This run uses the ASAP7 PDK with modified .lib files. The gates' delay, capacitance and power values were changed, so the results differ from those of the original ASAP7. The other PDK files (.lef, .gds, wire RC) are unchanged.

## src/rtl/apb_cmd_sequencer_pkg.sv

```systemverilog
// Shared types and constants for the APB command sequencer: FSM states,
// the queued command record and bus widths.
package apb_seq_pkg;

  localparam int DATA_W = 32;
  localparam int ADDR_W = 32;

  typedef enum logic [1:0] {
    IDLE   = 2'd0,
    ACTIVE = 2'd1,
    RESP   = 2'd2
  } state_e;

  typedef struct packed {
    logic              write;
    logic [ADDR_W-1:0] addr;
    logic [DATA_W-1:0] wdata;
  } cmd_t;

  localparam int CMD_W = $bits(cmd_t);

endpackage

```

## src/rtl/apb_cmd_sequencer_if.sv

```systemverilog
// Requester command/response channels, APB master request/handshake signals
// and FIFO occupancy. The sequencer connects through the slave modport.
interface apb_cmd_sequencer_if #(
  parameter int DEPTH = 4
);
  import apb_seq_pkg::*;

  localparam int CNT_W = $clog2(DEPTH) + 1;

  logic              cmd_valid;
  logic              cmd_ready;
  logic              cmd_write;
  logic [ADDR_W-1:0] cmd_addr;
  logic [DATA_W-1:0] cmd_wdata;

  logic              rsp_valid;
  logic              rsp_ready;
  logic              rsp_write;
  logic [DATA_W-1:0] rsp_rdata;
  logic              rsp_err;

  logic              PSEL;
  logic              transfer;
  logic              PWRITE;
  logic [ADDR_W-1:0] PADDR;
  logic [DATA_W-1:0] PDATA;
  logic              PENABLE;
  logic              PREADY;
  logic [DATA_W-1:0] PRDATA1;

  logic [CNT_W-1:0]  count;

  modport slave (
    input  cmd_valid, cmd_write, cmd_addr, cmd_wdata,
    input  rsp_ready,
    input  PENABLE, PREADY, PRDATA1,
    output cmd_ready,
    output rsp_valid, rsp_write, rsp_rdata, rsp_err,
    output PSEL, transfer, PWRITE, PADDR, PDATA,
    output count
  );

  modport master (
    output cmd_valid, cmd_write, cmd_addr, cmd_wdata,
    output rsp_ready,
    output PENABLE, PREADY, PRDATA1,
    input  cmd_ready,
    input  rsp_valid, rsp_write, rsp_rdata, rsp_err,
    input  PSEL, transfer, PWRITE, PADDR, PDATA,
    input  count
  );

endinterface

```

## src/rtl/apb_cmd_sequencer_cmd_fifo.sv

```systemverilog
// Synchronous show-ahead FIFO: the head entry is visible on dout whenever
// the FIFO is non-empty, so the consumer can capture it on the pop edge.
module cmd_fifo #(
  parameter int DEPTH = 4,
  parameter int WIDTH = 65
) (
  input  logic                     clk,
  input  logic                     rst_n,
  input  logic                     push,
  input  logic [WIDTH-1:0]         din,
  input  logic                     pop,
  output logic [WIDTH-1:0]         dout,
  output logic                     full,
  output logic                     empty,
  output logic [$clog2(DEPTH):0]   count
);

  localparam int PTR_W = $clog2(DEPTH);
  localparam logic [PTR_W:0] FULL_CNT = (PTR_W + 1)'(DEPTH);

  logic [WIDTH-1:0] mem_q [DEPTH];
  logic [PTR_W-1:0] wr_ptr_q, wr_ptr_d;
  logic [PTR_W-1:0] rd_ptr_q, rd_ptr_d;
  logic [PTR_W:0]   count_q, count_d;
  logic             do_push, do_pop;

  assign full  = (count_q == FULL_CNT);
  assign empty = (count_q == '0);
  assign count = count_q;
  assign dout  = mem_q[rd_ptr_q];

  always_comb begin
    do_push  = push && !full;
    do_pop   = pop && !empty;
    wr_ptr_d = wr_ptr_q;
    rd_ptr_d = rd_ptr_q;
    count_d  = count_q;
    if (do_push) begin
      wr_ptr_d = wr_ptr_q + 1'b1;
    end
    if (do_pop) begin
      rd_ptr_d = rd_ptr_q + 1'b1;
    end
    // Simultaneous push and pop leaves occupancy unchanged.
    case ({do_push, do_pop})
      2'b10:   count_d = count_q + 1'b1;
      2'b01:   count_d = count_q - 1'b1;
      default: count_d = count_q;
    endcase
  end

  always_ff @(posedge clk) begin
    if (do_push) begin
      mem_q[wr_ptr_q] <= din;
    end
  end

  always_ff @(posedge clk or negedge rst_n) begin
    if (!rst_n) begin
      wr_ptr_q <= '0;
      rd_ptr_q <= '0;
      count_q  <= '0;
    end else begin
      wr_ptr_q <= wr_ptr_d;
      rd_ptr_q <= rd_ptr_d;
      count_q  <= count_d;
    end
  end

endmodule

```

## src/rtl/apb_cmd_sequencer.sv

```systemverilog
// Command-queue front end for an APB master: queues requests, issues them one
// at a time, detects completion or timeout and returns one response each.
module apb_cmd_sequencer
  import apb_seq_pkg::*;
#(
  parameter int DEPTH   = 4,
  parameter int TIMEOUT = 16
) (
  input  logic                PCLK,
  input  logic                PRESET,
  apb_cmd_sequencer_if.slave  bus
);

  localparam int TMO_W = $clog2(TIMEOUT);
  localparam logic [TMO_W-1:0] TMO_LAST = TMO_W'(TIMEOUT - 1);

  cmd_t                fifo_din;
  cmd_t                fifo_dout;
  logic                fifo_push;
  logic                fifo_pop;
  logic                fifo_full;
  logic                fifo_empty;
  logic [$clog2(DEPTH):0] fifo_count;

  state_e              state_q, state_d;
  logic                psel_q, psel_d;
  logic                pwrite_q, pwrite_d;
  logic [ADDR_W-1:0]   paddr_q, paddr_d;
  logic [DATA_W-1:0]   pdata_q, pdata_d;
  logic [TMO_W-1:0]    tmo_q, tmo_d;
  logic                rsp_valid_q, rsp_valid_d;
  logic                rsp_write_q, rsp_write_d;
  logic [DATA_W-1:0]   rsp_rdata_q, rsp_rdata_d;
  logic                rsp_err_q, rsp_err_d;
  logic                xfer_done;

  assign fifo_din.write = bus.cmd_write;
  assign fifo_din.addr  = bus.cmd_addr;
  assign fifo_din.wdata = bus.cmd_wdata;
  assign fifo_push      = bus.cmd_valid && !fifo_full;

  cmd_fifo #(
    .DEPTH (DEPTH),
    .WIDTH (CMD_W)
  ) u_cmd_fifo (
    .clk   (PCLK),
    .rst_n (PRESET),
    .push  (fifo_push),
    .din   (fifo_din),
    .pop   (fifo_pop),
    .dout  (fifo_dout),
    .full  (fifo_full),
    .empty (fifo_empty),
    .count (fifo_count)
  );

  assign bus.cmd_ready = !fifo_full;
  assign bus.count     = fifo_count;
  assign bus.PSEL      = psel_q;
  assign bus.transfer  = psel_q;
  assign bus.PWRITE    = pwrite_q;
  assign bus.PADDR     = paddr_q;
  assign bus.PDATA     = pdata_q;
  assign bus.rsp_valid = rsp_valid_q;
  assign bus.rsp_write = rsp_write_q;
  assign bus.rsp_rdata = rsp_rdata_q;
  assign bus.rsp_err   = rsp_err_q;

  assign xfer_done = psel_q && bus.PENABLE && bus.PREADY;

  always_comb begin
    state_d     = state_q;
    psel_d      = psel_q;
    pwrite_d    = pwrite_q;
    paddr_d     = paddr_q;
    pdata_d     = pdata_q;
    tmo_d       = tmo_q;
    rsp_valid_d = rsp_valid_q;
    rsp_write_d = rsp_write_q;
    rsp_rdata_d = rsp_rdata_q;
    rsp_err_d   = rsp_err_q;
    fifo_pop    = 1'b0;

    case (state_q)
      IDLE: begin
        if (!fifo_empty) begin
          fifo_pop = 1'b1;
          state_d  = ACTIVE;
          psel_d   = 1'b1;
          pwrite_d = fifo_dout.write;
          paddr_d  = fifo_dout.addr;
          pdata_d  = fifo_dout.wdata;
          tmo_d    = '0;
        end
      end

      ACTIVE: begin
        if (xfer_done || (tmo_q == TMO_LAST)) begin
          // Bus request drops and the response is launched on the same edge.
          state_d     = RESP;
          psel_d      = 1'b0;
          pwrite_d    = 1'b0;
          paddr_d     = '0;
          pdata_d     = '0;
          rsp_valid_d = 1'b1;
          rsp_write_d = pwrite_q;
          rsp_err_d   = !xfer_done;
          rsp_rdata_d = (xfer_done && !pwrite_q) ? bus.PRDATA1 : '0;
        end else begin
          tmo_d = tmo_q + 1'b1;
        end
      end

      RESP: begin
        if (bus.rsp_ready) begin
          rsp_valid_d = 1'b0;
          state_d     = IDLE;
        end
      end

      default: begin
        state_d     = IDLE;
        psel_d      = 1'b0;
        pwrite_d    = 1'b0;
        paddr_d     = '0;
        pdata_d     = '0;
        rsp_valid_d = 1'b0;
      end
    endcase
  end

  always_ff @(posedge PCLK or negedge PRESET) begin
    if (!PRESET) begin
      state_q     <= IDLE;
      psel_q      <= 1'b0;
      pwrite_q    <= 1'b0;
      paddr_q     <= '0;
      pdata_q     <= '0;
      tmo_q       <= '0;
      rsp_valid_q <= 1'b0;
      rsp_write_q <= 1'b0;
      rsp_rdata_q <= '0;
      rsp_err_q   <= 1'b0;
    end else begin
      state_q     <= state_d;
      psel_q      <= psel_d;
      pwrite_q    <= pwrite_d;
      paddr_q     <= paddr_d;
      pdata_q     <= pdata_d;
      tmo_q       <= tmo_d;
      rsp_valid_q <= rsp_valid_d;
      rsp_write_q <= rsp_write_d;
      rsp_rdata_q <= rsp_rdata_d;
      rsp_err_q   <= rsp_err_d;
    end
  end

endmodule

```

## src/flat_wrapper.sv

```systemverilog
// flat-port wrapper written by rule: the top's interface ports become plain ports
module apb_cmd_sequencer_flat import apb_seq_pkg::*;
#(
  parameter int DEPTH   = 4,
  parameter int TIMEOUT = 16
)
  (PCLK, PRESET, bus_cmd_valid, bus_cmd_write, bus_cmd_addr, bus_cmd_wdata, bus_rsp_ready, bus_PENABLE, bus_PREADY, bus_PRDATA1, bus_cmd_ready, bus_rsp_valid, bus_rsp_write, bus_rsp_rdata, bus_rsp_err, bus_PSEL, bus_transfer, bus_PWRITE, bus_PADDR, bus_PDATA, bus_count);
  apb_cmd_sequencer_if #(.DEPTH(DEPTH)) bus_i ();
  input  logic PCLK;
  input  logic PRESET;
  input wire logic [$bits(bus_i.cmd_valid)-1:0] bus_cmd_valid;
  input wire logic [$bits(bus_i.cmd_write)-1:0] bus_cmd_write;
  input wire logic [$bits(bus_i.cmd_addr)-1:0] bus_cmd_addr;
  input wire logic [$bits(bus_i.cmd_wdata)-1:0] bus_cmd_wdata;
  input wire logic [$bits(bus_i.rsp_ready)-1:0] bus_rsp_ready;
  input wire logic [$bits(bus_i.PENABLE)-1:0] bus_PENABLE;
  input wire logic [$bits(bus_i.PREADY)-1:0] bus_PREADY;
  input wire logic [$bits(bus_i.PRDATA1)-1:0] bus_PRDATA1;
  output wire logic [$bits(bus_i.cmd_ready)-1:0] bus_cmd_ready;
  output wire logic [$bits(bus_i.rsp_valid)-1:0] bus_rsp_valid;
  output wire logic [$bits(bus_i.rsp_write)-1:0] bus_rsp_write;
  output wire logic [$bits(bus_i.rsp_rdata)-1:0] bus_rsp_rdata;
  output wire logic [$bits(bus_i.rsp_err)-1:0] bus_rsp_err;
  output wire logic [$bits(bus_i.PSEL)-1:0] bus_PSEL;
  output wire logic [$bits(bus_i.transfer)-1:0] bus_transfer;
  output wire logic [$bits(bus_i.PWRITE)-1:0] bus_PWRITE;
  output wire logic [$bits(bus_i.PADDR)-1:0] bus_PADDR;
  output wire logic [$bits(bus_i.PDATA)-1:0] bus_PDATA;
  output wire logic [$bits(bus_i.count)-1:0] bus_count;
  assign bus_i.cmd_valid = bus_cmd_valid;
  assign bus_i.cmd_write = bus_cmd_write;
  assign bus_i.cmd_addr = bus_cmd_addr;
  assign bus_i.cmd_wdata = bus_cmd_wdata;
  assign bus_i.rsp_ready = bus_rsp_ready;
  assign bus_i.PENABLE = bus_PENABLE;
  assign bus_i.PREADY = bus_PREADY;
  assign bus_i.PRDATA1 = bus_PRDATA1;
  assign bus_cmd_ready = bus_i.cmd_ready;
  assign bus_rsp_valid = bus_i.rsp_valid;
  assign bus_rsp_write = bus_i.rsp_write;
  assign bus_rsp_rdata = bus_i.rsp_rdata;
  assign bus_rsp_err = bus_i.rsp_err;
  assign bus_PSEL = bus_i.PSEL;
  assign bus_transfer = bus_i.transfer;
  assign bus_PWRITE = bus_i.PWRITE;
  assign bus_PADDR = bus_i.PADDR;
  assign bus_PDATA = bus_i.PDATA;
  assign bus_count = bus_i.count;
  apb_cmd_sequencer #(.DEPTH(DEPTH), .TIMEOUT(TIMEOUT)) u_core (.PCLK(PCLK), .PRESET(PRESET), .bus(bus_i));
endmodule
```

## config.mk

```make
export PLATFORM = asap7
export DESIGN_NAME = apb_cmd_sequencer_flat
export DESIGN_NICKNAME = d
export VERILOG_FILES = /design/src/rtl/apb_cmd_sequencer_pkg.sv /design/src/rtl/apb_cmd_sequencer_if.sv /design/src/rtl/apb_cmd_sequencer_cmd_fifo.sv /design/src/rtl/apb_cmd_sequencer.sv /design/src/flat_wrapper.sv
export SDC_FILE = /design/constraint.sdc
export NUM_CORES = 1
export LEC_CHECK = 0
export BUFFER_PORTS_ARGS = -buffer_cell BUFx2_ASAP7_75t_R
export CORE_UTILIZATION = 41
export CORNER = TC
export CTS_CLUSTER_DIAMETER = 8
export DETAILED_ROUTE_END_ITERATION = 6
export GPL_ROUTABILITY_DRIVEN = 0
export MAX_ROUTING_LAYER = M5
export SKIP_LAST_GASP = 1
export SYNTH_ARGS = -nofsm -noshare
export SYNTH_HDL_FRONTEND = slang
export SYNTH_SLANG_ARGS = --single-unit
export TC_NLDM_LIB_FILES = /design/modified/asap7sc7p5t_AO_RVT_TT_nldm_211120.lib /design/modified/asap7sc7p5t_INVBUF_RVT_TT_nldm_220122.lib /design/modified/asap7sc7p5t_OA_RVT_TT_nldm_211120.lib /design/modified/asap7sc7p5t_SIMPLE_RVT_TT_nldm_211120.lib /design/modified/asap7sc7p5t_SEQ_RVT_TT_nldm_220123.lib
```

## constraint.sdc

```tcl
# times in ps, capacitances in fF
create_clock -name PCLK -period 510 [get_ports PCLK]
set_input_delay 76.5 -clock PCLK [delete_from_list [all_inputs] [get_ports PCLK]]
set_output_delay 76.5 -clock PCLK [all_outputs]
set_load 2 [all_outputs]
```

## asap7_excerpts/config.mk

```make
# Excerpt of asap7/config.mk
# The design's config.mk overrides what is set with ?=.
export DONT_USE_CELLS          = *x1p*_ASAP7* *xp*_ASAP7*
export DONT_USE_CELLS          += SDF* ICG*
export MIN_ROUTING_LAYER       ?= M2
export MIN_CLK_ROUTING_LAYER   ?= M4
export MAX_ROUTING_LAYER       ?= M7
```

## asap7_excerpts/tech.lef

```lef
# Excerpt of asap7/lef/asap7_tech_1x_201209.lef
LAYER M2
  TYPE ROUTING ;
  DIRECTION HORIZONTAL ;
  WIDTH 0.018 ;
  PITCH 0.045 0.036 ;
END M2
LAYER M3
  TYPE ROUTING ;
  DIRECTION VERTICAL ;
  PITCH 0.036 ;
  WIDTH 0.018 ;
END M3
LAYER M4
  TYPE ROUTING ;
  DIRECTION HORIZONTAL ;
  PITCH 0.048 ;
  WIDTH 0.024 ;
END M4
LAYER M5
  TYPE ROUTING ;
  DIRECTION VERTICAL ;
  PITCH 0.048 ;
  WIDTH 0.024 ;
END M5
LAYER M6
  TYPE ROUTING ;
  DIRECTION HORIZONTAL ;
  PITCH 0.064 ;
  WIDTH 0.032 ;
END M6
LAYER M7
  TYPE ROUTING ;
  DIRECTION VERTICAL ;
  PITCH 0.064 ;
  WIDTH 0.032 ;
  TYPE ROUTING ;
  DIRECTION VERTICAL ;
END M7
# Excerpt of asap7/lef/asap7sc7p5t_28_R_1x_220121a.lef
SITE asap7sc7p5t
  CLASS CORE ;
  SIZE 0.054 BY 0.270 ;
END asap7sc7p5t
```

## asap7_excerpts/setRC.tcl

```tcl
# Excerpt of asap7/setRC.tcl
# Resistance in kohm and capacitance in fF, per um of wire. Final timing uses extracted values instead.
set_layer_rc -layer M2 -resistance 4.62311E-02 -capacitance 1.84542E-01
set_layer_rc -layer M3 -resistance 3.63251E-02 -capacitance 1.53955E-01
set_layer_rc -layer M4 -resistance 2.03083E-02 -capacitance 1.89434E-01
set_layer_rc -layer M5 -resistance 1.93005E-02 -capacitance 1.71593E-01
set_layer_rc -layer M6 -resistance 1.18619E-02 -capacitance 1.76146E-01
set_layer_rc -layer M7 -resistance 1.25311E-02 -capacitance 1.47030E-01
set_wire_rc -signal -resistance 3.23151E-02 -capacitance 1.73323E-01
set_wire_rc -clock -resistance 5.13971E-02 -capacitance 1.44549E-01
```

## asap7_excerpts/modified/cells.lib

```liberty
/* modified .lib (not the original values) */
/* An excerpt, not the whole library; the values are the modified ones that the flow read. Cells:
   for some kinds of gate, the type with the most total area after synthesis of the first run. It
   also covers part of the worst setup path after synthesis of the first run. Some of that path's
   arcs have their delay table, with only the index points near the path's slews and loads. Where
   several tables fit an arc's edges, the slowest sets its delay; tables that set no delay on this
   path are left out. Further tables are examples, with their first few index points only. All files
   have the units and conditions of the first. Other cells, attributes and tables are omitted. */
/* /design/modified/asap7sc7p5t_AO_RVT_TT_nldm_211120.lib (modified) */
library (asap7sc7p5t_AO_RVT_TT_nldm_211120) {
  delay_model : table_lookup;
  capacitive_load_unit (1,ff);
  leakage_power_unit : "1pW";
  time_unit : "1ps";
  voltage_unit : "1V";
  nom_voltage : 0.7;
  lu_table_template (delay_template_7x7_x1) {
    variable_1 : input_net_transition;
    variable_2 : total_output_net_capacitance;
  }
  power_lut_template (power_template_7x7_x1) {
    variable_1 : input_transition_time;
    variable_2 : total_output_net_capacitance;
  }
  cell (AO21x1_ASAP7_75t_R) {
    area : 0.08748;
    leakage_power () {
      value : 134.68;
    }
    pin (Y) {
      direction : output;
      function : "(A1 * A2) + (B)";
      timing () {
        related_pin : "A1";
        timing_sense : positive_unate;
        timing_type : combinational;
        cell_rise (delay_template_7x7_x1) {
          index_1 ("5, 10");
          index_2 ("0.72, 1.44, 2.88");
          values ( \
            "26.2525, 31.4051, 40.7681", \
            "27.9969, 33.147, 42.5014" \
          );
        }
      }
      internal_power () {
        related_pin : "B";
        when : "(!A1 * !A2)";
        rise_power (power_template_7x7_x1) {
          index_1 ("5, 10, 20");
          index_2 ("0.72, 1.44");
          values ( \
            "0.105115, 0.109331", \
            "0.100788, 0.104766", \
            "0.0965494, 0.0999021" \
          );
        }
      }
    }
    pin (A1) {
      direction : input;
      capacitance : 0.517103;
    }
    pin (A2) {
      direction : input;
      capacitance : 0.530119;
    }
    pin (B) {
      direction : input;
      capacitance : 0.530785;
    }
  }
}
/* /design/modified/asap7sc7p5t_INVBUF_RVT_TT_nldm_220122.lib (modified) */
library (asap7sc7p5t_INVBUF_RVT_TT_nldm_211120) {
  lu_table_template (delay_template_7x7_x1) {
    variable_1 : input_net_transition;
    variable_2 : total_output_net_capacitance;
  }
  cell (BUFx2_ASAP7_75t_R) {
    area : 0.0729;
    leakage_power () {
      value : 270.123;
    }
    pin (Y) {
      direction : output;
      function : "A";
      timing () {
        related_pin : "A";
        timing_sense : positive_unate;
        timing_type : combinational;
        cell_rise (delay_template_7x7_x1) {
          index_1 ("5, 10, 20, 40");
          index_2 ("2.88, 5.76, 11.52");
          values ( \
            "20.6996, 26.8069, 38.4991", \
            "22.4455, 28.6647, 40.2873", \
            "25.7702, 31.8505, 43.4703", \
            "31.3504, 37.4941, 49.1637" \
          );
        }
      }
    }
    pin (A) {
      direction : input;
      capacitance : 0.646478;
    }
  }
  cell (INVx1_ASAP7_75t_R) {
    area : 0.04374;
    leakage_power () {
      value : 78.273;
    }
    pin (Y) {
      direction : output;
      function : "!A";
      timing () {
        related_pin : "A";
        timing_sense : negative_unate;
        timing_type : combinational;
        cell_rise (delay_template_7x7_x1) {
          index_1 ("5, 10, 20");
          index_2 ("0.72, 1.44, 2.88");
          values ( \
            "8.01229, 11.4158, 18.0676", \
            "10.0913, 13.4744, 20.083", \
            "13.4481, 17.7116, 24.5509" \
          );
        }
      }
    }
    pin (A) {
      direction : input;
      capacitance : 0.545537;
    }
  }
}
/* /design/modified/asap7sc7p5t_OA_RVT_TT_nldm_211120.lib (modified) */
library (asap7sc7p5t_OA_RVT_TT_nldm_211120) {
  lu_table_template (delay_template_7x7_x1) {
    variable_1 : input_net_transition;
    variable_2 : total_output_net_capacitance;
  }
  power_lut_template (power_template_7x7_x1) {
    variable_1 : input_transition_time;
    variable_2 : total_output_net_capacitance;
  }
  cell (OA211x2_ASAP7_75t_R) {
    area : 0.11664;
    leakage_power () {
      value : 194.889;
    }
    pin (Y) {
      direction : output;
      function : "(A1 * B * C) + (A2 * B * C)";
      timing () {
        related_pin : "A1";
        timing_sense : positive_unate;
        timing_type : combinational;
        cell_rise (delay_template_7x7_x1) {
          index_1 ("5, 10, 20");
          index_2 ("1.44, 2.88");
          values ( \
            "28.3936, 32.9123", \
            "29.9144, 34.4388", \
            "33.2549, 37.7629" \
          );
        }
      }
      internal_power () {
        related_pin : "C";
        when : "(!A1 * A2 * B)";
        rise_power (power_template_7x7_x1) {
          index_1 ("5, 10");
          index_2 ("1.44, 2.88");
          values ( \
            "0.27915, 0.288319", \
            "0.276226, 0.285602" \
          );
        }
      }
    }
    pin (A1) {
      direction : input;
      capacitance : 0.488092;
    }
    pin (A2) {
      direction : input;
      capacitance : 0.516908;
    }
    pin (B) {
      direction : input;
      capacitance : 0.393812;
    }
    pin (C) {
      direction : input;
      capacitance : 0.404454;
    }
  }
}
/* /design/modified/asap7sc7p5t_SIMPLE_RVT_TT_nldm_211120.lib (modified) */
library (asap7sc7p5t_SIMPLE_RVT_TT_nldm_211120) {
  lu_table_template (delay_template_7x7_x1) {
    variable_1 : input_net_transition;
    variable_2 : total_output_net_capacitance;
  }
  cell (AND3x1_ASAP7_75t_R) {
    area : 0.08748;
    leakage_power () {
      value : 135.018;
    }
    pin (Y) {
      direction : output;
      function : "(A * B * C)";
      timing () {
        related_pin : "A";
        timing_sense : positive_unate;
        timing_type : combinational;
        cell_rise (delay_template_7x7_x1) {
          index_1 ("5, 10, 20");
          index_2 ("0.72, 1.44, 2.88");
          values ( \
            "33.0738, 38.7853, 48.5528", \
            "35.0305, 40.8133, 50.4687", \
            "39.3583, 44.9749, 54.7254" \
          );
        }
      }
    }
    pin (A) {
      direction : input;
      capacitance : 0.648731;
    }
    pin (B) {
      direction : input;
      capacitance : 0.608317;
    }
    pin (C) {
      direction : input;
      capacitance : 0.607519;
    }
  }
  cell (NAND2x1_ASAP7_75t_R) {
    area : 0.08748;
    leakage_power () {
      value : 125.905;
    }
    pin (Y) {
      direction : output;
      function : "(!A) + (!B)";
      timing () {
        related_pin : "A";
        timing_sense : negative_unate;
        timing_type : combinational;
        cell_rise (delay_template_7x7_x1) {
          index_1 ("40, 80, 160");
          index_2 ("1.44, 2.88, 5.76, 11.52");
          values ( \
            "30.1312, 38.2528, 52.0287, 78.893", \
            "41.4685, 52.303, 69.4328, 97.136", \
            "57.3018, 72.077, 95.7811, 131.879" \
          );
        }
      }
    }
    pin (A) {
      direction : input;
      capacitance : 1.11891;
    }
    pin (B) {
      direction : input;
      capacitance : 1.11907;
    }
  }
  cell (NOR2x1_ASAP7_75t_R) {
    area : 0.08748;
    leakage_power () {
      value : 123.094;
    }
    pin (Y) {
      direction : output;
      function : "(!A * !B)";
      timing () {
        related_pin : "A";
        timing_sense : negative_unate;
        timing_type : combinational;
        cell_rise (delay_template_7x7_x1) {
          index_1 ("5, 10, 20");
          index_2 ("0.72, 1.44");
          values ( \
            "12.9146, 16.8187", \
            "15.0069, 18.9418", \
            "18.3289, 22.7074" \
          );
        }
      }
    }
    pin (A) {
      direction : input;
      capacitance : 1.07146;
    }
    pin (B) {
      direction : input;
      capacitance : 1.08838;
    }
  }
  cell (OR2x2_ASAP7_75t_R) {
    area : 0.08748;
    pin (Y) {
      direction : output;
      function : "(A) + (B)";
      timing () {
        related_pin : "B";
        timing_sense : positive_unate;
        timing_type : combinational;
        cell_rise (delay_template_7x7_x1) {
          index_1 ("20, 40, 80");
          index_2 ("1.44, 2.88, 5.76");
          values ( \
            "36.0037, 41.2877, 50.8055", \
            "44.7558, 50.1527, 59.768", \
            "56.7349, 62.3383, 72.0473" \
          );
        }
      }
    }
    pin (A) {
      direction : input;
      capacitance : 0.628329;
    }
    pin (B) {
      direction : input;
      capacitance : 0.645747;
    }
  }
  cell (OR3x1_ASAP7_75t_R) {
    area : 0.08748;
    leakage_power () {
      value : 220.294;
    }
    pin (Y) {
      direction : output;
      function : "(A) + (B) + (C)";
    }
    pin (A) {
      direction : input;
      capacitance : 0.733471;
    }
    pin (B) {
      direction : input;
      capacitance : 0.685797;
    }
    pin (C) {
      direction : input;
      capacitance : 0.686152;
    }
  }
  cell (TIEHIx1_ASAP7_75t_R) {
    area : 0.04374;
    leakage_power () {
      value : 1.33279;
    }
    pin (H) {
      direction : output;
      function : "1";
    }
  }
  cell (XNOR2x2_ASAP7_75t_R) {
    area : 0.16038;
    leakage_power () {
      value : 397.382;
    }
    pin (Y) {
      direction : output;
      function : "(A * B) + (!A * !B)";
      timing () {
        related_pin : "B";
        timing_sense : negative_unate;
        timing_type : combinational;
        when : "!A";
        cell_rise (delay_template_7x7_x1) {
          index_1 ("5, 10, 20");
          index_2 ("1.44, 2.88");
          values ( \
            "44.2754, 49.4603", \
            "46.6877, 51.8379", \
            "51.3739, 56.563" \
          );
        }
      }
    }
    pin (A) {
      direction : input;
      capacitance : 0.992108;
    }
    pin (B) {
      direction : input;
      capacitance : 0.959155;
    }
  }
  cell (XOR2x2_ASAP7_75t_R) {
    area : 0.16038;
    pin (Y) {
      direction : output;
      function : "(A * !B) + (!A * B)";
      timing () {
        related_pin : "A";
        timing_sense : negative_unate;
        timing_type : combinational;
        when : "B";
        cell_fall (delay_template_7x7_x1) {
          index_1 ("20, 40");
          index_2 ("1.44, 2.88");
          values ( \
            "47.8804, 52.579", \
            "54.0799, 58.7667" \
          );
        }
      }
    }
    pin (A) {
      direction : input;
      capacitance : 0.939254;
    }
    pin (B) {
      direction : input;
      capacitance : 0.991472;
    }
  }
}
/* /design/modified/asap7sc7p5t_SEQ_RVT_TT_nldm_220123.lib (modified) */
library (asap7sc7p5t_SEQ_RVT_TT_nldm_220123) {
  lu_table_template (delay_template_7x7) {
    variable_1 : input_net_transition;
    variable_2 : total_output_net_capacitance;
  }
  power_lut_template (passive_power_template_7x1) {
    variable_1 : input_transition_time;
  }
  cell (DFFASRHQNx1_ASAP7_75t_R) {
    area : 0.37908;
    pin (QN) {
      direction : output;
      function : "IQN";
      timing () {
        related_pin : "CLK";
        timing_sense : non_unate;
        timing_type : rising_edge;
        cell_fall (delay_template_7x7) {
          index_1 ("5, 10");
          index_2 ("1.44, 2.88, 5.76");
          values ( \
            "81.9675, 94.7747, 113.71", \
            "84.3996, 97.213, 116.148" \
          );
        }
      }
    }
    pin (CLK) {
      direction : input;
      capacitance : 0.573995;
    }
    pin (D) {
      direction : input;
      capacitance : 0.696482;
    }
    pin (RESETN) {
      direction : input;
      capacitance : 0.91734;
    }
    pin (SETN) {
      direction : input;
      capacitance : 1.33852;
    }
    ff (IQN,IQNN) {
      clear : "!SETN";
      clocked_on : "CLK";
      next_state : "!D";
      preset : "!RESETN";
    }
  }
  cell (DFFHQNx1_ASAP7_75t_R) {
    area : 0.2916;
    leakage_power () {
      value : 305.55;
    }
    pin (QN) {
      direction : output;
      function : "IQN";
    }
    pin (CLK) {
      direction : input;
      capacitance : 0.588673;
      internal_power () {
        when : "(!D * !QN)";
        fall_power (passive_power_template_7x1) {
          index_1 ("5, 10");
          values ( \
            "0.533668, 0.530477" \
          );
        }
      }
    }
    pin (D) {
      direction : input;
      capacitance : 0.692939;
    }
    ff (IQN,IQNN) {
      clocked_on : "CLK";
      next_state : "!D";
    }
  }
}
```

# results with the modified .lib
---- The excerpt's cells in the synthesized netlist of the first run ----
cells by type
  cell type         count  total area (um2)
  DFFHQNx1          260    75.816
  DFFASRHQNx1       114    43.215
  AO21x1            310    27.119
  OA211x2           198    23.095
  BUFx2             170    12.393
  NAND2x1           139    12.160
  AND3x1            135    11.810
  INVx1             245    10.716
  XNOR2x2           4      0.642
  OR3x1             5      0.437
  OR2x2             4      0.350
  XOR2x2            2      0.321
  NOR2x1            1      0.087
  TIEHIx1           1      0.044
  other types (16)  312    34.525
  total             1,900  252.730

---- Cell delays on the worst setup path before layout of the first run ----
Ideal clock, no wire load.
launch
  path kind ............................... register to register
  clock arrival at the launching flip-flop .. 0.0 ps
arc by arc
  cell type    pins       edge in and out  input transition (ps)  fanout  output load (fF)  cell delay (ps)  output arrival (ps)
  DFFASRHQNx1  CLK -> QN  rise -> fall     0.0                    8       5.31              108.3            108.3
  NAND2x1      A -> Y     fall -> rise     75.6                   6       3.85              56.4             164.7
  OR2x2        B -> Y     rise -> rise     64.7                   1       0.65              49.1             213.9
  BUFx2        A -> Y     rise -> rise     15.3                   8       5.77              30.4             244.2
  BUFx2        A -> Y     rise -> rise     29.3                   10      4.58              32.0             276.2
  XOR2x2       A -> Y     rise -> fall     24.5                   1       0.85              47.3             323.6
  XNOR2x2      B -> Y     fall -> rise     15.6                   1       0.70              46.7             370.2
at the end point
  data arrival time ....................... 370.2 ps
  data required time ...................... 474.6 ps
  slack ................................... 104.4 ps

# results with the modified .lib
==> impl_metrics.env, run 1 <==
export IMPL_status="finished, violations left"
export IMPL_failed_checks="slew limit, setup timing"
export IMPL_grt_pass1_vias=16332
export IMPL_seqPwrFrac_pct=30.7
export IMPL_grt_max_degree=173
export IMPL_p_leak_uw=0.330
export IMPL_ctsResizeCount=0
export IMPL_synth_area_um2=253
export IMPL_dpl_cell_count=2257
export IMPL_cts_buffers=30
export IMPL_hold_buffers=58
export IMPL_rr_startpoint="u_core.u_cmd_fifo.count[1]"
export IMPL_dr_total_vias=18548
export IMPL_start_util_pct=41.5
export IMPL_cts_setup_buffers=0
export IMPL_dieWidth_um=26.8
export IMPL_dieArea_um2=720
export IMPL_htreeDepth=1
export IMPL_cp_cell_sequence="NAND2x1 > OA211x2 > BUFx10 > AND3x1 > AO21x1"
export IMPL_synth_cells=1900
export IMPL_clock_sinks=374
export IMPL_r2r_slack_ps=-8
export IMPL_fmax_mhz=1930
export IMPL_grt_ovfl_total=0
export IMPL_swShare_pct=36.0
export IMPL_arrival_ps=609
export IMPL_drc_errors=0
export IMPL_finalMaxSlewViolations=73
export IMPL_routedWlPerCell_um=2.61
export IMPL_hp_class="input pin to register"
export IMPL_nets=2271
export IMPL_pwr_share_comb_pct=46.6
export IMPL_syn_to_final_growth_pct=14.9
export IMPL_r2r_end="u_core.u_cmd_fifo.mem_q[3][20]"
export IMPL_worst_hold_slack_ps=3.86
export IMPL_drt_first_pass_iters=4
export IMPL_ant_nets=0
export IMPL_vias_per_cell=7.81
export IMPL_core_area_um2=609
export IMPL_cp_slowest_cell="DFFASRHQNx1"
export IMPL_wl_um=6210
export IMPL_rsz0062_at_grt="false"
export IMPL_finalHoldViolCount=0
export IMPL_yosysSeqAreaShare_pct=47.1
export IMPL_yosys_area_top_type="DFFHQNx1"
export IMPL_cts_tree="done"
export IMPL_yosysWarnings=1
export IMPL_drtIter0Drc=361
export IMPL_syn_avg_cell_area_um2=0.133
export IMPL_fin_cells=2374
export IMPL_post_route_period_util_pct=102
export IMPL_setup_viol=22
export IMPL_crit_path_end="u_core.u_cmd_fifo.mem_q[3][20]"
export IMPL_cp_max_fo=131
export IMPL_power_density_nw_per_um2=17800
export IMPL_ios=209
export IMPL_max_cap_violations=0
export IMPL_ys_ff_latch=374
export IMPL_grt_usage_pct=13.1
export IMPL_layout_setup_ws_ps=-7.83
export IMPL_clock_skew_ps=13.6
export IMPL_post_route_min_period_ps=518
export IMPL_drive_gt1_share_pct=31.8
export IMPL_slowest_delay_ps=105
export IMPL_p_int_uw=3310
export IMPL_cp_end_kind="register"
export IMPL_netlist_cell_type_count=30
export IMPL_clk_latency_ps=110
export IMPL_die_y_um=26.8
export IMPL_ir_worst_vdd_mv=9.66
export IMPL_switching_power_uw=1860
export IMPL_diodes=0
export IMPL_synth_area_top_cells="DFFHQNx1, DFFASRHQNx1, AO21x1"
export IMPL_port_buffers=208
export IMPL_power_frac_clock_pct=22.6
export IMPL_critPathRequiredTime_ps=601
export IMPL_cts_max_path_buffers=3
export IMPL_grt_first_pass_wirelength_um=9370
export IMPL_root_buffer="BUFx8"
export IMPL_dp_hpwl_um=3600
export IMPL_path_class="register to register"
export IMPL_maxSlewHeadroom_pct=-32.5
export IMPL_rr_worst_depth=5
export IMPL_worst_pin_slew_ps=424
export IMPL_yosysTopAreaCellShare_pct=30.0
export IMPL_std_cell_rows=91
export IMPL_clk_pin_slew_ps=18
export IMPL_startpoint_type="register"
export IMPL_crit_start="u_core.u_cmd_fifo.count[1]"
## power groups by stage
| stage | combinational (uW) | sequential (uW) | clock [uW] |
|---|---|---|---|
| final | 2410 | 1590 | 1170 |
| after global routing | 2520 | 1610 | 1210 |
| after CTS | 2410 | 1590 | 1180 |
| after detailed placement | 2390 | 1620 | 0 |
| after global placement | 2370 | 1610 | 0 |
| after floorplan | 2160 | 1600 | 0 |
## synthesized netlist by cell type
library cell,instances
AO21x2,50
AO22x1,1
XNOR2x2,4
OR2x2,4
BUFx6f,3
AND4x1,34
OA211x2,198
AO221x1,1
NOR2x1,1
DFFHQNx1,260
BUFx2,170
OAI21x1,5
OA21x2,69
AOI21x1,131
AND3x1,135
NAND2x1,139
AND2x2,5
TIEHIx1,1
OA222x2,1
OR3x1,5
INVx1,245
OR4x2,1
BUFx12f,3
AO32x1,1
OA22x2,1
DFFASRHQNx1,114
AND4x2,1
BUFx3,5
AO21x1,310
XOR2x2,2
## worst min path at each step
stage	cells past startpoint	startpoint	slack, ps	to
2_1_floorplan	0	PRESET	47	u_core.bus.PADDR[0]
3_3_place_gp	1	u_core.bus.rsp_write	89	u_core.bus.rsp_write
3_5_place_dp	1	u_core.bus.rsp_write	89	u_core.bus.rsp_write
4_1_cts	2	bus_cmd_addr[3]	0.6	u_core.u_cmd_fifo.mem_q[0][35]
5_1_grt	2	bus_cmd_wdata[15]	0.4	u_core.u_cmd_fifo.mem_q[0][15]
6_report	2	bus_cmd_addr[3]	4	u_core.u_cmd_fifo.mem_q[0][35]
## metal layers
layer  GRT usage [%]  wire [um]
M7                 -          0
M6                 -          0
M3              19.9       2910
M4              1.92        557
M2              25.4       2600
M5              1.73        135
## state kept, by name, summed over array words and instances (netlist names), 2 cells and up
signal	flops
u_core.bus.rsp_rdata	32
u_core.u_cmd_fifo.count	3
u_core.bus.PADDR	32
u_core.tmo_q	4
u_core.u_cmd_fifo.rd_ptr_q	2
u_core.u_cmd_fifo.wr_ptr_q	2
u_core.u_cmd_fifo.mem_q	260
u_core.state_q	2
u_core.bus.PDATA	32
## worst max-delay path, delay by kind of cell, from the launching register on
family                 cells  cell delay [ps]
DFF                        1              105
and+or+nand+nor            2              129
buffers and inverters      1               44
AOI/OAI and AO/OA          2               92
## cell usage in the layout, fill, tap and decap left out, types with 7 or more instances in the layout
cell and instances:
AO21x1 310, BUFx2 268, DFFHQNx1 260, INVx1 243
OA211x2 198, NAND2x1 139, AND3x1 135, AOI21x1 131
DFFASRHQNx1 114, TIEHIx1 114, OA21x2 69, AO21x2 50
AND4x1 34, BUFx16f 30, BUFx3 26, BUFx6f 7
## logic make-up (layout without fill, tap and decap cells)
logic type / count (synthesis) / in the layout / share of synthesized area (%)
XOR/XNOR: 6 / 6 / 0.381
AND/OR/NAND/NOR: 325 / 325 / 11.5
other: 1 / 114 / 0.0173
AO/OA/AOI/OAI: 768 / 768 / 31.2
buffers and inverters: 426 / 605 / 9.80
flip-flops: 374 / 374 / 47.1
## area by class of cell
class,instances,area [um^2]
clock buffers,35,10.8
clock inverters,21,6.98
fillers,3118,319
inverters,245,10.8
multi-input cells,1099,109
flip-flops and latches,374,119
well taps,182,5.31
tie cells,114,4.99
repair buffers,304,23.6
## per-stage QoR
| stage | setup TNS [ps] | total power, uW | util, % | instance area, um^2 | setup slack (ps) |
|---|---|---|---|---|---|
| floorplan | 0 | 3760 | - | 258 | 104 |
| global placement | 0 | 3990 | 44.0 | 268 | 66.4 |
| detailed placement | 0 | 4010 | 44.0 | 268 | 67.2 |
| CTS | 0 | 5180 | 47.6 | 290 | 53.3 |
| global route | 0 | 5330 | 47.7 | 290 | 27.4 |
| finish | -84.1 | 5170 | 47.7 | 290 | -7.83 |
(Power assumes the default switching activity.)
==> run 2, diff against run 1 <==
--- a/config.mk
+++ b/config.mk
@@ -8,6 +8,7 @@
 export BUFFER_PORTS_ARGS = -buffer_cell BUFx2_ASAP7_75t_R
 export CORE_UTILIZATION = 41
 export CORNER = TC
+export CTS_BUF_LIST = BUFx2_ASAP7_75t_R BUFx4_ASAP7_75t_R BUFx8_ASAP7_75t_R
 export CTS_CLUSTER_DIAMETER = 8
 export DETAILED_ROUTE_END_ITERATION = 6
 export GPL_ROUTABILITY_DRIVEN = 0
@@ -15,5 +16,7 @@
 export SKIP_LAST_GASP = 1
 export SYNTH_ARGS = -nofsm -noshare
 export SYNTH_HDL_FRONTEND = slang
+export SYNTH_HIERARCHICAL = 1
+export SYNTH_MINIMUM_KEEP_SIZE = 0
 export SYNTH_SLANG_ARGS = --single-unit
 export TC_NLDM_LIB_FILES = /design/modified/asap7sc7p5t_AO_RVT_TT_nldm_211120.lib /design/modified/asap7sc7p5t_INVBUF_RVT_TT_nldm_220122.lib /design/modified/asap7sc7p5t_OA_RVT_TT_nldm_211120.lib /design/modified/asap7sc7p5t_SIMPLE_RVT_TT_nldm_211120.lib /design/modified/asap7sc7p5t_SEQ_RVT_TT_nldm_220123.lib
# results with the modified .lib
==> run 2 against run 1 <==
The flow now finishes without violations; non-clock buffer count decreased by 65; largest power group unchanged; sequential share of layout area increased by 2.7 points; clock power decreased by 30%; clock-buffer cell count increased by 20.
==> impl_metrics.env, run 2 <==
export IMPL_finish_utilization_pct=45.8
export IMPL_synth_area_um2=248
export IMPL_netlist_cell_type_count=31
export IMPL_yosysWarnings=34
export IMPL_vias_per_cell=6.94
export IMPL_final_cell_mix="DFFHQNx1, INVx1, BUFx2, AO21x1, NAND2x1"
export IMPL_nFillCells=3002
export IMPL_layout_commonest_cell="DFFHQNx1"
export IMPL_p_int_uw=3490
export IMPL_post_route_period_util_pct=96.9
export IMPL_dieWidth_um=26.6
export IMPL_die_y_um=26.6
export IMPL_wl_um=5160
export IMPL_core_area_um2=596
export IMPL_path_class="register to register"
export IMPL_max_cap_violations=0
export IMPL_dp_hpwl_um=3240
export IMPL_synth_cells=1832
export IMPL_swShare_pct=34.0
export IMPL_worst_pin_slew_ps=234
export IMPL_ctsResizeCount=0
export IMPL_drt_first_pass_iters=4
export IMPL_largest_reg_flops=260
export IMPL_fmax_mhz=2020
export IMPL_r2r_slack_ps=16
export IMPL_setup_viol=0
export IMPL_placed_cell_area_um2=262
export IMPL_drive_gt1_share_pct=30.6
export IMPL_grt_pass1_vias=14810
export IMPL_power_density_nw_per_um2=19400
export IMPL_dieArea_um2=706
export IMPL_cts_tree="done"
export IMPL_switching_power_uw=1800
export IMPL_critPathRequiredTime_ps=590
export IMPL_clock_skew_ps=7.33
export IMPL_drc_errors=0
export IMPL_r2r_end="u_core/bus.PDATA[13]"
export IMPL_syn_avg_cell_area_um2=0.135
export IMPL_yosys_top_cells_count="DFFHQNx1, INVx1, AO21x1"
export IMPL_pre_cts_slack_ps=29.6
export IMPL_rsz0062_at_grt="false"
export IMPL_yosysTopAreaCellShare_pct=30.6
export IMPL_port_buffers=208
export IMPL_clk_latency_ps=92
export IMPL_clk_pin_slew_ps=17
export IMPL_arrival_ps=574
export IMPL_post_route_min_period_ps=494
export IMPL_cts_buffers=44
export IMPL_setup_tns_ps=0
export IMPL_root_buffer="BUFx8"
export IMPL_clock_sinks=374
export IMPL_rr_worst_depth=6
export IMPL_seqPwrFrac_pct=34.1
export IMPL_maxSlewHeadroom_pct=27.0
export IMPL_yosysSeqAreaShare_pct=48.1
export IMPL_power_frac_clock_pct=15.5
export IMPL_status="finished clean"
export IMPL_nets=2193
export IMPL_htreeDepth=2
export IMPL_start_util_pct=41.5
export IMPL_ys_flop_type="DFFHQNx1"
export IMPL_synth_area_top_cells="DFFHQNx1, DFFASRHQNx1, AO21x1"
export IMPL_fin_area_um2=273
export IMPL_ir_worst_vdd_mv=7.16
export IMPL_yosysMostFrequentCell="DFFHQNx1"
export IMPL_finalPower_uw=5280
export IMPL_grt_ovfl_total=0
export IMPL_rr_startpoint="u_core/u_cmd_fifo/count[0]"
export IMPL_drtIter0Drc=343
export IMPL_startpoint_type="register"
export IMPL_cp_end_kind="register"
export IMPL_cp_max_fo=130
export IMPL_grt_first_pass_wirelength_um=7910
export IMPL_hp_class="input pin to asynchronous set/reset pin"
export IMPL_syn_to_final_growth_pct=10.1
export IMPL_yosys_area_top_type="DFFHQNx1"
export IMPL_dr_total_vias=16006
export IMPL_cts_max_path_buffers=3
export IMPL_grt_max_degree=173
export IMPL_routedWlPerCell_um=2.24
export IMPL_p_leak_uw=0.286
export IMPL_grt_usage_pct=11.3
export IMPL_diodes=0
export IMPL_ant_nets=0
export IMPL_top_register="u_core/u_cmd_fifo/mem_q"
export IMPL_ys_async_sr_fraction_pct=30.5
export IMPL_pwr_share_comb_pct=50.4
export IMPL_ys_ff_latch=374
export IMPL_finalMaxSlewViolations=0
export IMPL_std_cell_rows=90
export IMPL_ios=209
export IMPL_finalHoldViolCount=0
export IMPL_layout_setup_ws_ps=16.0
-- run 2: cell types whose count changed in the layout (fill, tap and decap cells not counted), sizes merged, moves of 2 or more --
cell	before	now
NAND2	139	201
INV	248	272
AO22	1	32
AND4	35	1
AOI21	131	2
OR5	0	2
OA211	198	136
CKINVDC	18	0
AO21	360	332
BUF	339	294
AND3	135	67
AND2	5	7
NOR2	1	199
-- run 2: through the flow --
stage	instances	hold slack, ps
floorplan	1944	46.7
global placement	2221	88.4
detailed placement	2221	88.0
CTS	2303	5.80
global route	2305	4.74
finish	2305	6.88
-- run 2: layout make-up --
class	instances	area, um^2	area share [%]
sequential	374	119	43.7
tap	180	5.25	1.93
timing repair buffer	239	19.8	7.25
clock buffer	55	8.69	3.19
clock inverter	26	1.44	0.529
tie	114	4.99	1.83
inverter	246	10.8	3.97
multi-input combinational	1071	103	37.6
-- run 2: kinds of logic (layout without fill, tap and decap cells) --
family	after synthesis	in the layout	share of synthesized area, %
simple gates	489	489	17.4
compound gates	577	577	23.8
buf+inv	385	566	10.4
flops	374	374	48.1
xor+xnor	5	5	0.330
other cells	2	114	0.0353
-- run 2: timing repair --
action,in CTS,in global routing
setup buffers,0,1
setup endpoints to repair,0,14
endpoints found under the hold margin,28,0
hold buffers,1,0
-- run 2: layer usage --
layer | GRT usage, % | routed length (um) | vias to the layer above
M7 | - | 0 | -
M6 | - | 0 | 0
M5 | 2.10 | 165 | 0
M4 | 2.61 | 413 | 161
M3 | 16.4 | 2320 | 671
M2 | 21.3 | 2260 | 8798
M1 | - | - | 6376
-- run 2: power by group through the flow --
stage	Combinational, uW	Sequential [uW]	Clock (uW)
2_1_floorplan	2420	1800	0
3_3_place_gp	2620	1830	0
3_5_place_dp	2640	1830	0
4_1_cts	2650	1810	831
5_1_grt	2790	1830	861
6_report	2660	1800	819
-- run 2: worst max-delay path by stage --
stage                                     startpoint                    endpoint
after floorplan           u_core/u_cmd_fifo/count[0]  u_core/u_cmd_fifo/count[0]
after global placement    u_core/u_cmd_fifo/count[0]  u_core/u_cmd_fifo/count[2]
after detailed placement  u_core/u_cmd_fifo/count[0]  u_core/u_cmd_fifo/count[2]
after CTS                 u_core/u_cmd_fifo/count[0]        u_core/bus.PDATA[13]
after global routing      u_core/u_cmd_fifo/count[0]        u_core/bus.PDATA[13]
final                     u_core/u_cmd_fifo/count[0]        u_core/bus.PDATA[13]
-- run 2: critical path, stage by stage (launching register included) --
cell and delay, ps:
DFFASRHQNx1 104, BUFx3 37, AND3x1 49, OR3x1 71, BUFx10 55, OR2x2 80
OA211x2 44
==> run 3, diff against run 2 <==
--- a/config.mk
+++ b/config.mk
@@ -13,6 +13,8 @@
 export DETAILED_ROUTE_END_ITERATION = 6
 export GPL_ROUTABILITY_DRIVEN = 0
 export MAX_ROUTING_LAYER = M5
+export PLACE_DENSITY = 0.61
+export RECOVER_POWER = 100
 export SKIP_LAST_GASP = 1
 export SYNTH_ARGS = -nofsm -noshare
 export SYNTH_HDL_FRONTEND = slang
# results with the modified .lib
==> run 3 against run 2 <==
The flow now finishes with violations (slew limit); critical path type unchanged; global-route usage is 0.052 points higher; cell count hardly changed; power is 0.30% lower; critical path depth is 1 higher; setup slack better by 12 ps; routed wire length is 0.14% lower; first-iteration DRC count is 18% higher; clock-buffer cell count is 2 higher; clock power is 0.5% lower; flip-flop and latch count stayed put.
==> impl_metrics.env, run 3 (same netlist as run 2, synthesis figures left out) <==
export IMPL_clock_sinks=374
export IMPL_dieArea_um2=706
export IMPL_cp_slowest_cell="DFFASRHQNx1"
export IMPL_placed_cell_area_um2=262
export IMPL_rr_startpoint="u_core/u_cmd_fifo/count[1]"
export IMPL_cts_buffers=43
export IMPL_finalMaxSlewViolations=59
export IMPL_path_class="register to register"
export IMPL_pre_cts_slack_ps=24.7
export IMPL_cp_common_cell="OR3x1"
export IMPL_layout_setup_ws_ps=28.2
export IMPL_hp_class="input pin to register"
export IMPL_routedWlPerCell_um=2.24
export IMPL_std_cell_rows=90
export IMPL_rsz0062_at_grt="false"
export IMPL_finish_utilization_pct=45.7
export IMPL_fmax_mhz=2080
export IMPL_drive_gt1_share_pct=30.6
export IMPL_post_route_min_period_ps=482
export IMPL_ir_worst_vdd_mv=8.35
export IMPL_r2r_slack_ps=28
export IMPL_startpoint_type="register"
export IMPL_port_buffers=208
export IMPL_diodes=0
export IMPL_layout_commonest_cell="DFFHQNx1"
export IMPL_syn_to_final_growth_pct=9.93
export IMPL_grt_pass1_vias=15047
export IMPL_max_cap_violations=0
export IMPL_grt_max_degree=191
export IMPL_ios=209
export IMPL_setup_tns_ps=0
export IMPL_top_register="u_core/u_cmd_fifo/mem_q"
export IMPL_die_y_um=26.6
export IMPL_htreeDepth=2
export IMPL_worst_hold_slack_ps=14.2
export IMPL_drtIter0Drc=406
export IMPL_start_util_pct=41.5
export IMPL_slowest_delay_ps=98
export IMPL_final_cell_mix="DFFHQNx1, INVx1, BUFx2, AO21x1, NAND2x1"
export IMPL_critPathRequiredTime_ps=592
export IMPL_cts_tree="done"
export IMPL_setup_viol=0
export IMPL_finalHoldViolCount=0
export IMPL_ant_nets=0
export IMPL_dr_total_vias=16097
export IMPL_clock_skew_ps=8.59
export IMPL_critPathBufInv=2
export IMPL_cp_cell_sequence="BUFx2 > AND3x1 > OR3x1 > INVx2 > OR3x1 > OR3x1 > OA211x2"
export IMPL_drt_first_pass_iters=4
export IMPL_largest_reg_flops=260
export IMPL_critPathTopFamily="simple AND/OR/NAND/NOR gates"
export IMPL_dp_hpwl_um=3170
export IMPL_hp_start="bus_PRDATA1[16]"
export IMPL_cp_max_fo=9
export IMPL_maxSlewHeadroom_pct=-6.18
export IMPL_post_route_period_util_pct=94.5
export IMPL_grt_usage_pct=11.3
export IMPL_root_buffer="BUFx8"
export IMPL_status="finished, violations left"
export IMPL_clk_pin_slew_ps=18
export IMPL_core_area_um2=596
export IMPL_arrival_ps=564
export IMPL_failed_checks="slew limit"
export IMPL_vias_per_cell=6.99
export IMPL_cts_max_path_buffers=3
export IMPL_p_leak_uw=0.284
export IMPL_worst_pin_slew_ps=340
export IMPL_clk_latency_ps=92
export IMPL_grt_first_pass_wirelength_um=7980
export IMPL_drc_errors=0
export IMPL_dieWidth_um=26.6
export IMPL_power_density_nw_per_um2=19400
export IMPL_fin_area_um2=272
export IMPL_grt_ovfl_total=0
export IMPL_nets=2192
export IMPL_crit_start="u_core/u_cmd_fifo/count[1]"
export IMPL_wl_um=5150
export IMPL_cp_end_kind="register"
run 3: cell types whose count changed in the layout (fill, tap and decap cells not counted):
cell	previous run	this run
BUFx2	215	227
BUFx3	15	7
BUFx10	7	0
BUFx6f	6	10
INVx4	3	1
BUFx24	2	3
BUFx4	4	5
BUFx8	45	44
INVx2	7	6
INVx5	1	0
INVx6	0	1
run 3: metal layers:
metal	GRT usage, %	vias up	wire length (um)
M7	-	-	0
M2	20.6	8849	2120
M5	2.06	0	164
M4	2.82	152	456
M1	-	6374	-
M3	17.0	722	2410
M6	-	0	0
run 3: what timing repair did:
action | CTS | global route
hold buffers | 1 | 0
hold endpoints to repair | 6 | 0
setup buffers | 0 | 2
endpoints found under the setup margin | 0 | 27
resized for setup | 0 | 1
run 3: where the power goes:
group	total (uW)	switching, uW	internal [uW]
clock network	815	355	461
registers	1800	295	1500
logic	2650	1140	1510
run 3: final timing paths:
check                                                 end  depth (start not counted)
min                              u_core/bus.rsp_rdata[16]                          2
min in group asynchronous             u_core/bus.PADDR[5]                          2
max reg2reg                    u_core/u_cmd_fifo/count[2]                          7
max                            u_core/u_cmd_fifo/count[2]                          7
min reg2reg                u_core/u_cmd_fifo/mem_q[0][41]                          2
max in group asynchronous        u_core/bus.rsp_rdata[27]                          3
run 3: per-stage QoR:
step | instances | power, uW
floorplan | 1944 | 4220
global placement | 2220 | 4450
detailed placement | 2220 | 4470
CTS | 2301 | 5280
global route | 2304 | 5470
finish | 2304 | 5270
run 3: cell type report:
type,count,area (um^2)
sequential,374,119
tap,180,5.25
clock inverter,23,1.22
fill,3037,324
timing repair buffer,239,19.3
multi-input combinational,1071,103
clock buffer,57,8.79
tie,114,4.99
inverter,246,10.8
